--- src/rtl/sync_fifo_pkg.sv ---
// Shared FIFO sizing defaults, derived widths and the data word type.
// Latency: n/a (declarations only).
// Backpressure: n/a.
package sync_fifo_pkg;

  localparam int FIFO_WIDTH_DEF = 16;
  localparam int FIFO_DEPTH_DEF = 8;
  localparam int PTR_W          = $clog2(FIFO_DEPTH_DEF);
  localparam int CNT_W          = PTR_W + 1;

  typedef logic [FIFO_WIDTH_DEF-1:0] fifo_word_t;

endpackage

--- src/rtl/sync_fifo_if.sv ---
// Request/response bundle between a FIFO user and the sync_fifo storage.
// Latency: n/a (wiring only).
// Backpressure: n/a; the user watches full/empty and the status strobes.
interface sync_fifo_if
  import sync_fifo_pkg::*;
#(
  parameter int WIDTH = FIFO_WIDTH_DEF
);

  logic [WIDTH-1:0] data_in;
  logic             wr_en;
  logic             rd_en;
  logic [WIDTH-1:0] data_out;
  logic             full;
  logic             almostfull;
  logic             empty;
  logic             almostempty;
  logic             wr_ack;
  logic             overflow;
  logic             underflow;

  // The user side drives requests and observes data, flags and status.
  modport master (
    output data_in, wr_en, rd_en,
    input  data_out, full, almostfull, empty, almostempty,
    input  wr_ack, overflow, underflow
  );

  // The FIFO side consumes requests and drives data, flags and status.
  modport slave (
    input  data_in, wr_en, rd_en,
    output data_out, full, almostfull, empty, almostempty,
    output wr_ack, overflow, underflow
  );

endinterface

--- src/rtl/sync_fifo_ctrl.sv ---
// Pointer/occupancy control: accept decisions, flag decode, per-request status.
// Latency: accepts are combinational; status strobes register one cycle later.
// Backpressure: writes refused while full, reads refused while empty.
module sync_fifo_ctrl
  import sync_fifo_pkg::*;
#(
  parameter int FIFO_DEPTH = FIFO_DEPTH_DEF,
  parameter int PTR_BITS   = $clog2(FIFO_DEPTH),
  parameter int CNT_BITS   = PTR_BITS + 1
) (
  input  logic                clk,
  input  logic                rst_n,
  input  logic                wr_en,
  input  logic                rd_en,
  output logic                wr_accept,
  output logic                rd_accept,
  output logic [PTR_BITS-1:0] wr_ptr,
  output logic [PTR_BITS-1:0] rd_ptr,
  output logic                full,
  output logic                almostfull,
  output logic                empty,
  output logic                almostempty,
  output logic                wr_ack,
  output logic                overflow,
  output logic                underflow
);

  logic [CNT_BITS-1:0] count;
  logic [CNT_BITS-1:0] count_nxt;

  // Flags are straight decodes of the occupancy count.
  assign full        = (count == CNT_BITS'(FIFO_DEPTH));
  assign almostfull  = (count == CNT_BITS'(FIFO_DEPTH - 1));
  assign empty       = (count == '0);
  assign almostempty = (count == CNT_BITS'(1));

  // A full FIFO still takes a read, so a simultaneous write is the one refused;
  // an empty FIFO still takes a write, so the simultaneous read is refused.
  assign wr_accept = wr_en && !full;
  assign rd_accept = rd_en && !empty;

  // Occupancy moves only when exactly one side is accepted.
  always_comb begin
    count_nxt = count;
    case ({wr_accept, rd_accept})
      2'b10:   count_nxt = count + CNT_BITS'(1);
      2'b01:   count_nxt = count - CNT_BITS'(1);
      default: count_nxt = count;
    endcase
  end

  // Pointers and count; pointers wrap naturally at the power-of-two depth.
  always_ff @(posedge clk or negedge rst_n) begin
    if (!rst_n) begin
      wr_ptr <= '0;
      rd_ptr <= '0;
      count  <= '0;
    end else begin
      if (wr_accept) wr_ptr <= wr_ptr + PTR_BITS'(1);
      if (rd_accept) rd_ptr <= rd_ptr + PTR_BITS'(1);
      count <= count_nxt;
    end
  end

  // Per-request status reflects what happened to last cycle's requests.
  always_ff @(posedge clk or negedge rst_n) begin
    if (!rst_n) begin
      wr_ack    <= 1'b0;
      overflow  <= 1'b0;
      underflow <= 1'b0;
    end else begin
      wr_ack    <= wr_accept;
      overflow  <= wr_en && full;
      underflow <= rd_en && empty;
    end
  end

endmodule

--- src/rtl/sync_fifo.sv ---
// Single-clock FIFO: storage array plus registered read data around the control block.
// Latency: read data appears the cycle after an accepted read; no write fall-through.
// Backpressure: full rejects writes (overflow), empty rejects reads (underflow).
module sync_fifo
  import sync_fifo_pkg::*;
#(
  parameter int FIFO_WIDTH = FIFO_WIDTH_DEF,
  parameter int FIFO_DEPTH = FIFO_DEPTH_DEF
) (
  input  logic        clk,
  input  logic        rst_n,
  sync_fifo_if.slave  bus
);

  localparam int PTR_BITS = $clog2(FIFO_DEPTH);

  logic [FIFO_WIDTH-1:0] mem [FIFO_DEPTH];
  logic [FIFO_WIDTH-1:0] data_out_q;
  logic                  wr_accept;
  logic                  rd_accept;
  logic [PTR_BITS-1:0]   wr_ptr;
  logic [PTR_BITS-1:0]   rd_ptr;

  sync_fifo_ctrl #(
    .FIFO_DEPTH (FIFO_DEPTH)
  ) u_ctrl (
    .clk         (clk),
    .rst_n       (rst_n),
    .wr_en       (bus.wr_en),
    .rd_en       (bus.rd_en),
    .wr_accept   (wr_accept),
    .rd_accept   (rd_accept),
    .wr_ptr      (wr_ptr),
    .rd_ptr      (rd_ptr),
    .full        (bus.full),
    .almostfull  (bus.almostfull),
    .empty       (bus.empty),
    .almostempty (bus.almostempty),
    .wr_ack      (bus.wr_ack),
    .overflow    (bus.overflow),
    .underflow   (bus.underflow)
  );

  // Storage is not reset; only accepted writes land in the array.
  always_ff @(posedge clk) begin
    if (wr_accept) mem[wr_ptr] <= bus.data_in;
  end

  // Read register samples the pre-edge array, so a same-cycle write is never returned.
  always_ff @(posedge clk or negedge rst_n) begin
    if (!rst_n)         data_out_q <= '0;
    else if (rd_accept) data_out_q <= mem[rd_ptr];
  end

  assign bus.data_out = data_out_q;

endmodule

--- src/flat_wrapper.sv ---
// flat-port wrapper written by rule: the top's interface ports become plain ports
module sync_fifo_flat import sync_fifo_pkg::*;
#(
  parameter int FIFO_WIDTH = FIFO_WIDTH_DEF,
  parameter int FIFO_DEPTH = FIFO_DEPTH_DEF
)
  (clk, rst_n, bus_data_in, bus_wr_en, bus_rd_en, bus_data_out, bus_full, bus_almostfull, bus_empty, bus_almostempty, bus_wr_ack, bus_overflow, bus_underflow);
  sync_fifo_if #(.WIDTH((FIFO_WIDTH_DEF))) bus_i ();
  input  logic clk;
  input  logic rst_n;
  input wire logic [$bits(bus_i.data_in)-1:0] bus_data_in;
  input wire logic [$bits(bus_i.wr_en)-1:0] bus_wr_en;
  input wire logic [$bits(bus_i.rd_en)-1:0] bus_rd_en;
  output wire logic [$bits(bus_i.data_out)-1:0] bus_data_out;
  output wire logic [$bits(bus_i.full)-1:0] bus_full;
  output wire logic [$bits(bus_i.almostfull)-1:0] bus_almostfull;
  output wire logic [$bits(bus_i.empty)-1:0] bus_empty;
  output wire logic [$bits(bus_i.almostempty)-1:0] bus_almostempty;
  output wire logic [$bits(bus_i.wr_ack)-1:0] bus_wr_ack;
  output wire logic [$bits(bus_i.overflow)-1:0] bus_overflow;
  output wire logic [$bits(bus_i.underflow)-1:0] bus_underflow;
  assign bus_i.data_in = bus_data_in;
  assign bus_i.wr_en = bus_wr_en;
  assign bus_i.rd_en = bus_rd_en;
  assign bus_data_out = bus_i.data_out;
  assign bus_full = bus_i.full;
  assign bus_almostfull = bus_i.almostfull;
  assign bus_empty = bus_i.empty;
  assign bus_almostempty = bus_i.almostempty;
  assign bus_wr_ack = bus_i.wr_ack;
  assign bus_overflow = bus_i.overflow;
  assign bus_underflow = bus_i.underflow;
  sync_fifo #(.FIFO_WIDTH(FIFO_WIDTH), .FIFO_DEPTH(FIFO_DEPTH)) u_core (.clk(clk), .rst_n(rst_n), .bus(bus_i));
endmodule
--- config.mk ---
export PLATFORM = ihp-sg13g2
export DESIGN_NAME = sync_fifo_flat
export DESIGN_NICKNAME = d
export VERILOG_FILES = /design/src/rtl/sync_fifo_pkg.sv /design/src/rtl/sync_fifo_if.sv /design/src/rtl/sync_fifo_ctrl.sv /design/src/rtl/sync_fifo.sv /design/src/flat_wrapper.sv
export SDC_FILE = /design/constraint.sdc
export NUM_CORES = 1
export LEC_CHECK = 0
export BUFFER_PORTS_ARGS = -buffer_cell sg13g2_buf_4
export CORE_ASPECT_RATIO = 1.25
export CORE_UTILIZATION = 60
export DETAILED_ROUTE_END_ITERATION = 10
export PLACE_DENSITY = 0.89
export SYNTH_ARGS = -nofsm -noshare
export SYNTH_HDL_FRONTEND = slang
export SYNTH_HIERARCHICAL = 1
export SYNTH_SLANG_ARGS = --single-unit
export TNS_END_PERCENT = 100
--- constraint.sdc ---
create_clock -name clk -period 1.8 [get_ports clk]
set_input_delay 0.09 -clock clk [delete_from_list [all_inputs] [get_ports clk]]
set_output_delay 0.09 -clock clk [all_outputs]
set_load 0.01 [all_outputs]
Yosys cells after proc, flatten, opt, wreduce, memory -nomap -nowiden:

Memories as Yosys holds them, arrays and structs flattened. A register that Yosys moved wholly into a read port is not among the register bits.
Cells that the tools add are included.

* register bits: 13
* bits in writable memories: 128
* word-level logic and storage cells: 28
* memories kept: 1
* input bits: 20

Memory list
* u_core.mem: words 8, bits a word 16, read ports 1, clocked after Yosys merged registers in 1, wr ports 1, RTL line sync_fifo.sv:17 `logic [FIFO_WIDTH-1:0] mem [FIFO_DEPTH];`

* add/sub/neg operators: 4
* eq/ne operators: 5
* mux-type cells: 3
* reduce and logical (&&, ||, !) cells: 9

Operators with widths (count)
* $pmux W4 S2: 1
* $add A3 B1 Y3 const B: 2
* $add A4 B1 Y4 const B: 1
* $eq A4 B1 Y1 const B: 1
* $eq A4 B3 Y1 const B: 1
* $eq A4 B4 Y1 const B: 1
* $logic_and A1 B1 Y1: 4
* $logic_not A4 Y1: 1
* $sub A4 B1 Y4 const B: 1
* $logic_not A1 Y1: 3
* $eq A2 B1 Y1 const B: 1
* $eq A2 B2 Y1 const B: 1
* $mux W1: 2
* $reduce_bool A2 Y1: 1

Longest topological paths before layout:

Gate-level depths: netlist (run 1).

* depth in word-level cells: 5
* gate-level depth with buffers: 9
* gate-level depth less buffers: 6

Modules after synthesis:

The synthesis (run 1) kept the hierarchy.

By module, submodules not included
* sync_fifo: sequential area each 7054.4 um^2, area each 12474.0 um^2, cells each 427, times used 1
* sync_fifo_ctrl: sequential area each 636.9 um^2, area each 1268.2 um^2, cells each 74, times used 1

Worst setup path before layout (run 1):

OpenSTA, ideal clock, no wires.

* path type: register -> register
* from: register u_core.u_ctrl.count[0]
* to: memory u_core/mem[7][10] (netlist bit)
* stages on the path, launching flop included: 10
* slack: 0.518 ns
* path buffers: 3
* data required time: 1.678 ns
* arrival time: 1.160 ns
* path through: dfrbpq_1 > buf_4 > or2_1 > o21ai_1 > inv_1 > nand2_2 > or2_1 > buf_4 > buf_4 > mux2_1

* longest elaborated chain between the ends: 5

Ends and longest elaborated chain
* start: declaration: RTL line sync_fifo_ctrl.sv:28 `logic [CNT_BITS-1:0] count;`
* start signal: assignment: RTL line sync_fifo_ctrl.sv:61 `count <= count_nxt;`
* $eq A4 B4 Y1: RTL line sync_fifo_ctrl.sv:32 `assign full = (count == CNT_BITS'(FIFO_DEPTH));`
* $logic_not A1 Y1: RTL line sync_fifo_ctrl.sv:39 `assign wr_accept = wr_en && !full;`
* $logic_and A1 B1 Y1: RTL line sync_fifo_ctrl.sv:39
* net u_core.wr_accept: RTL line sync_fifo.sv:19 `logic wr_accept;`
* $mux W1: RTL line sync_fifo.sv:46 `if (wr_accept) mem[wr_ptr] <= bus.data_in;`
* $mux W1 (not written as such): RTL line sync_fifo.sv:46
* end: declaration: RTL line sync_fifo.sv:17

The timed path passes the listed nets, and every way through them passes these cells.

Worst setup path after layout (run 1):

* from: register u_core.u_ctrl.count[3]
* to: memory u_core/mem[1][1] (netlist bit)

Same word-level chain as after synthesis.

==> metrics.yaml, run 1 <==
worstSetupPathType: "register to register"
rsz0062_at_grt: "false"
grt_overflow: 0
violations: "max-fanout violations"
die_area_um2: 34800
r2r_cells: 7
startpoint_type: "register"
drv_fanout: 1
dp_slack_ns: 0.264
pwr-share-comb: 0.260
clkLatencyLatePin_ns: 0.37
cts_setup_buffers: 0
setup_viol: 0
run_status: "finished with violations"
wl_metal3_um: 9460
syn_area_um2: 13700
arrival_ns: 1.79
critPathBufInv: 2
port_buffers: 42
drt-initial-drc-count: 287
coreArea_um2: 22400
antenna_found_initial: 0
root_buffer: "buf_8"
p_clk_frac: 0.241
reg2reg_setup_slack_ns: 0.25
nNetsFinal: 762
wl_metal4_um: 716
diodes: 0
synth_area_per_cell_um2: 27.4
synth_warnings: 5
path_max_fanout: 8
wl_um: 23000
ir_drop_v: 0.0179
yosysMostFrequentCell: "mux2_1"
synth_area_leaders: "dfrbpq_1 56%, mux2_1 27%, mux4_1 4.4%"
drive_gt1_frac: 0.147
final_max_slew_viol_count: 0
grt_start_max_net_pins: 17
fmax_mhz: 646
dp.cells: 672
reg2reg_to: "u_core/mem[1][1]"
postRouteAntennaNets: 0
post_drt_wl_per_cell_um: 30.9
numCtsBuffers: 49
cp_cell_sequence: "nand2b_1 > o21ai_1 > inv_1 > nand2_2 > or3_1 > buf_1 > mux2_1"
grt_pass1_wl_um: 35700
viasPerCell: 6.17
die_h_um: 204
ys_types: 31
grt_util_all_layers: 0.0914
syn_inst: 501
synth-seq-cells: 157
cpPeakStageDelay_ns: 0.28
htreeDepth: 5
intPower_uw: 12400
drt_drc_violations_left: 0
final_cells: 743
postLayoutSetupSlackWorst_ns: 0.251
yosysSeqAreaShare: 0.560
synth_ff_type: "dfrbpq_1"
hpwlAfterDp_um: 15700
yosysTopAreaCell: "dfrbpq_1"
clk_path_buf_depth: 3
ios: 43
crit_required_ns: 2.04
p_leak_uw: 0.523
seqPwrFrac: 0.499
gp_congestion: 0.471
whs_ns: 0.282
clk_pin_slew_ns: 0.03
vias: 4588
firstDrtPassIters: 4
syn2layout_area_growth_pct: 20.5
fp-row-count: 44
chipWidth_um: 170
switchingPower_uw: 3330
power.density_nw_per_um2: 950
grt_pass1_vias: 4926
maxCapViolCount: 0
tritoncts: "done"
startpoint: "u_core/u_ctrl/count[3]"
hold_viol_final: 0
synth_top_area_share: 0.560
fin_crit_ns: 1.55
cp-end-kind: "register"
taps: 0
netSwitchingFraction: 0.212
synth_commonest_cells: "204 x mux2_1, 157 x dfrbpq_1, 18 x buf_1, 16 x mux4_1"
fin_crit_sh: 0.861
reg2reg_from: "u_core/u_ctrl/count[3]"
worst_slew_pin_slew_ns: 0.390
top_layer_used: "Metal5"
cts_sinks: 157
finalClockSkew_ns: 0.00917
worstHoldPathType: "primary input to async pin"
finalSetupTns_ns: 0
wl_metal2_um: 12800
cpLargestDelayFamily: "buffers and inverters"
start_util: 0.613
max_slew_margin: 0.844
slowest_stage: "buf_1"
[layer usage]
| metal | track usage | vias to the layer above |
|---|---|---|
| Metal1 | - | 2284 |
| Metal2 | 0.242 | 2191 |
| Metal3 | 0.134 | 111 |
| Metal4 | 0.00141 | 2 |
| Metal5 | 0 | - |
[worst max-delay path by stage]
stage                         to  slack, ns  depth (start not counted)
3_5_place_dp    u_core/mem[0][9]       0.26                          7
6_report        u_core/mem[1][1]       0.25                          7
4_1_cts        u_core/mem[1][12]       0.24                          7
2_1_floorplan  u_core/mem[7][10]       0.52                          9
3_3_place_gp   u_core/mem[0][10]       0.36                          7
5_1_grt         u_core/mem[0][8]       0.14                          7
[worst register-to-register path: cells and delay by family (launching register included)]
family,cells,stage delay (ns)
AO/OA/AOI/OAI,1,0.21
buffers and inverters,2,0.42
flip-flops,1,0.27
multiplexers,1,0.24
AND/OR/NAND/NOR,3,0.29
[cells in the final DEF, fill, tap and decap left out, drive strengths merged]
cell         count
a21oi            3
a221oi           3
a22oi            1
and2             5
buf            142
dfrbpq         157
dlygate4sd3     19
inv              6
mux2           208
mux4            16
nand2            6
nand2b           7
nand3            4
nand3b           1
nand4            2
nor2            10
nor2b            5
nor3             2
nor4             1
o21ai            3
or2              4
or3              2
tiehi          128
xnor2            4
xor2             4
[state kept, by name, indices dropped and copies added (netlist names)]
| signal | count |
|---|---|
| u_core/bus.data_out | 16 |
| u_core/u_ctrl/overflow | 1 |
| u_core/u_ctrl/count | 4 |
| u_core/u_ctrl/wr_ptr | 3 |
| u_core/mem | 128 |
| u_core/u_ctrl/rd_ptr | 3 |
| u_core/u_ctrl/underflow | 1 |
| u_core/u_ctrl/wr_ack | 1 |
[stage by stage]
| step | utilization | power [uW] | cell area [um^2] |
|---|---|---|---|
| 3_5_place_dp | 0.657 | 11800 | 14700 |
| 6_report | 0.738 | 15700 | 16600 |
| 4_1_cts | 0.738 | 15800 | 16600 |
| 2_1_floorplan | - | 11200 | 14700 |
| 5_1_grt | 0.738 | 16300 | 16600 |
| 3_3_place_gp | 0.657 | 11600 | 14700 |
[cells by family after synthesis]
kind of cell	count (synthesis)	synth area share
AOI/OAI and AO/OA	10	0.00792
xor gates and xnor gates	8	0.00845
buffers and inverters	52	0.0710
DFF	157	0.560
muxes	224	0.320
other	1	0.000528
and+or+nand+nor	49	0.0329
[power by group through the flow]
stage               Sequential (uW)  Combinational (uW)  Clock (uW)
floorplan                      7580                3640           0
finish                         7850                4090        3790
global placement               7780                3870           0
CTS                            7850                4100        3810
global route                   7970                4370        3970
detailed placement             7860                3980           0
[repair_timing]
action	4_1_cts	5_1_grt
hold endpoints to repair	132	0
hold buffers	19	0
resized for setup	0	0
[final cells by class]
class / instances / area (um^2)
Multi-Input combinational cell: 291 / 5070
Clock inverter: 3 / 16.3
Tie cell: 128 / 929
Timing Repair Buffer: 112 / 1340
Fill cell: 816 / 5870
Inverter: 3 / 16.3
Clock buffer: 49 / 1500
Sequential cell: 157 / 7690
No activity file was read; power rests on OpenSTA's default activity.
==> run 2, diff against run 1 <==
--- a/config.mk
+++ b/config.mk
@@ -8,6 +8,7 @@
 export BUFFER_PORTS_ARGS = -buffer_cell sg13g2_buf_4
 export CORE_ASPECT_RATIO = 1.25
 export CORE_UTILIZATION = 60
+export CTS_BUF_LIST = sg13g2_buf_8
 export DETAILED_ROUTE_END_ITERATION = 10
 export PLACE_DENSITY = 0.89
 export SYNTH_ARGS = -nofsm -noshare
==> run 2 against run 1 <==
Effect of this change:
- the run still ends with max-fanout violations unresolved
- non-clock buffer count decreased by 2
- hold slack got worse by 0.26 ns
- die area unchanged
- critical endpoint is now u_core/mem[1][14]
==> metrics.yaml, run 2 (synthesized netlist as in run 1, its figures left out) <==
run_status: "finished with violations"
violations: "max-fanout violations"
ios: 43  # unchanged
start_util: 0.613  # unchanged
post_drt_wl_per_cell_um: 29.9  # -3.4%
numCtsBuffers: 49  # unchanged
finalSetupTns_ns: 0  # unchanged
setup_viol: 0  # unchanged
wl_um: 22100  # -3.7%
worst_slew_pin_slew_ns: 0.405  # +0.0149 ns
postRouteAntennaNets: 0  # unchanged
arrival_ns: 1.75  # -0.04 ns
grt_util_all_layers: 0.0879  # -0.00353
cts_setup_buffers: 0  # unchanged
reg2reg_to: "u_core/mem[1][14]"
grt_start_max_net_pins: 17  # unchanged
syn2layout_area_growth_pct: 17.8
fin_crit_sh: 0.872  # +0.0115
die_area_um2: 34800  # unchanged
layout_commonest_cell: "mux2_1"
cp-end-kind: "register"
startpoint_type: "register"
worstHoldPathType: "primary input to register"
slowest_stage: "buf_1"
drt-initial-drc-count: 182  # -37%
root_buffer: "buf_8"
finalClockSkew_ns: 0.00587  # -0.00330 ns
vias: 4434  # -3.4%
grt_pass1_vias: 4897  # -0.59%
htreeDepth: 5  # unchanged
p_leak_uw: 0.533  # +2.0%
coreArea_um2: 22400  # unchanged
port_buffers: 42  # unchanged
crit_end: "u_core/mem[1][14]"
tritoncts: "done"
clkLatencyLatePin_ns: 0.30  # -0.07 ns
postLayoutSetupSlackWorst_ns: 0.230  # -0.0207 ns
hold_viol_final: 0  # unchanged
largest_reg_flops: 128  # unchanged
taps: 0  # unchanged
chipWidth_um: 170  # unchanged
max_slew_margin: 0.839  # -0.00593
fp-row-count: 44  # unchanged
r2r_cells: 7  # unchanged
drv_fanout: 1  # unchanged
grt_overflow: 0  # unchanged
dp_slack_ns: 0.264  # unchanged
power.total_uw: 14900  # -5.2%
grt_pass1_wl_um: 34500  # -3.4%
fin_crit_ns: 1.57  # +0.0207 ns
firstDrtPassIters: 4  # unchanged
drt_drc_violations_left: 0  # unchanged
cp_cell_sequence: "nand2b_1 > o21ai_1 > inv_1 > nand2_2 > or3_1 > buf_1 > mux2_1"
startpoint: "u_core/u_ctrl/count[3]"
clk_pin_slew_ns: 0.03  # about the same
cpPeakStageDelay_ns: 0.29  # about the same
hpwlAfterDp_um: 15700  # unchanged
ir_drop_v: 0.00543  # -70%
path_max_fanout: 8  # unchanged
top_register: "u_core/mem"
die_h_um: 204  # unchanged
crit_required_ns: 1.98  # -0.06 ns
gp_congestion: 0.471  # unchanged
fmax_mhz: 637  # -1.3%
worstSetupPathType: "register to register"
antenna_found_initial: 0  # unchanged
cts_resized: 0  # unchanged
final_cell_mix: "204 x mux2_1, 157 x dfrbpq_1, 128 x tiehi"
diodes: 0  # unchanged
power.density_nw_per_um2: 922  # -3.0%
cts-hold-fix-buffers: 6  # -13
cts_sinks: 157  # unchanged
viasPerCell: 5.98  # -3.1%
reg2reg_setup_slack_ns: 0.23  # -0.02 ns
maxCapViolCount: 0  # unchanged
reg2reg_from: "u_core/u_ctrl/count[3]"
clk_path_buf_depth: 3  # unchanged
nNetsFinal: 760  # -0.26%
rsz0062_at_grt: "false"
drive_gt1_frac: 0.147  # +0.000396
final_max_slew_viol_count: 0  # unchanged
run 2: changes by cell type in the layout (fill, tap and decap cells not counted), sizes merged:
cell | previous run | this run
dlygate4sd3 | 19 | 17
run 2: worst min-delay path by stage:
stage,cells past startpoint,startpoint,slack (ns),to
floorplan,1,bus_wr_en,0.18,u_core/u_ctrl/overflow
global placement,1,rst_n,0.28,u_core/u_ctrl/overflow
detailed placement,1,rst_n,0.28,u_core/u_ctrl/overflow
CTS,2,bus_data_in[9],0.0007,u_core/mem[2][9]
global route,2,bus_data_in[2],0.0006,u_core/mem[3][2]
finish,2,bus_data_in[2],0.02,u_core/mem[4][2]
run 2: per-layer routing:
metal | global-route usage | routed length, um
Metal2 | 0.225 | 12400
Metal3 | 0.134 | 9290
Metal4 | 0.00180 | 462
Metal5 | 0 | 0
run 2: area by class of cell:
class | instances | area (um^2)
clock inverters | 3 | 16.3
inverters | 3 | 16.3
flip-flops and latches | 157 | 7690
clock buffers | 49 | 1160
multi-input cells | 291 | 5070
fillers | 859 | 6250
repair buffers | 110 | 1310
tie cells | 128 | 929
run 2: worst max-delay path, delay by kind of cell (launching register included):
family	cells	cell delay (ns)
buffers and inverters	2	0.43
AND/OR/NAND/NOR	3	0.31
multiplexers	1	0.24
flip-flops	1	0.26
AO/OA/AOI/OAI	1	0.20
run 2: power by group:
group	switching, uW	internal (uW)	total (uW)
Clock	1040	1990	3040
Sequential	725	7100	7830
Combinational	1390	2660	4050
Total	3160	11800	14900
run 2: through the flow:
stage	utilization	cell area, um^2	hold slack (ns)	cells
after floorplan	-	14700	0.177	628
after global placement	0.657	14700	0.284	672
after detailed placement	0.657	14700	0.285	672
after CTS	0.713	16000	0.000696	730
after global routing	0.721	16200	0.000555	741
final	0.721	16200	0.0187	741
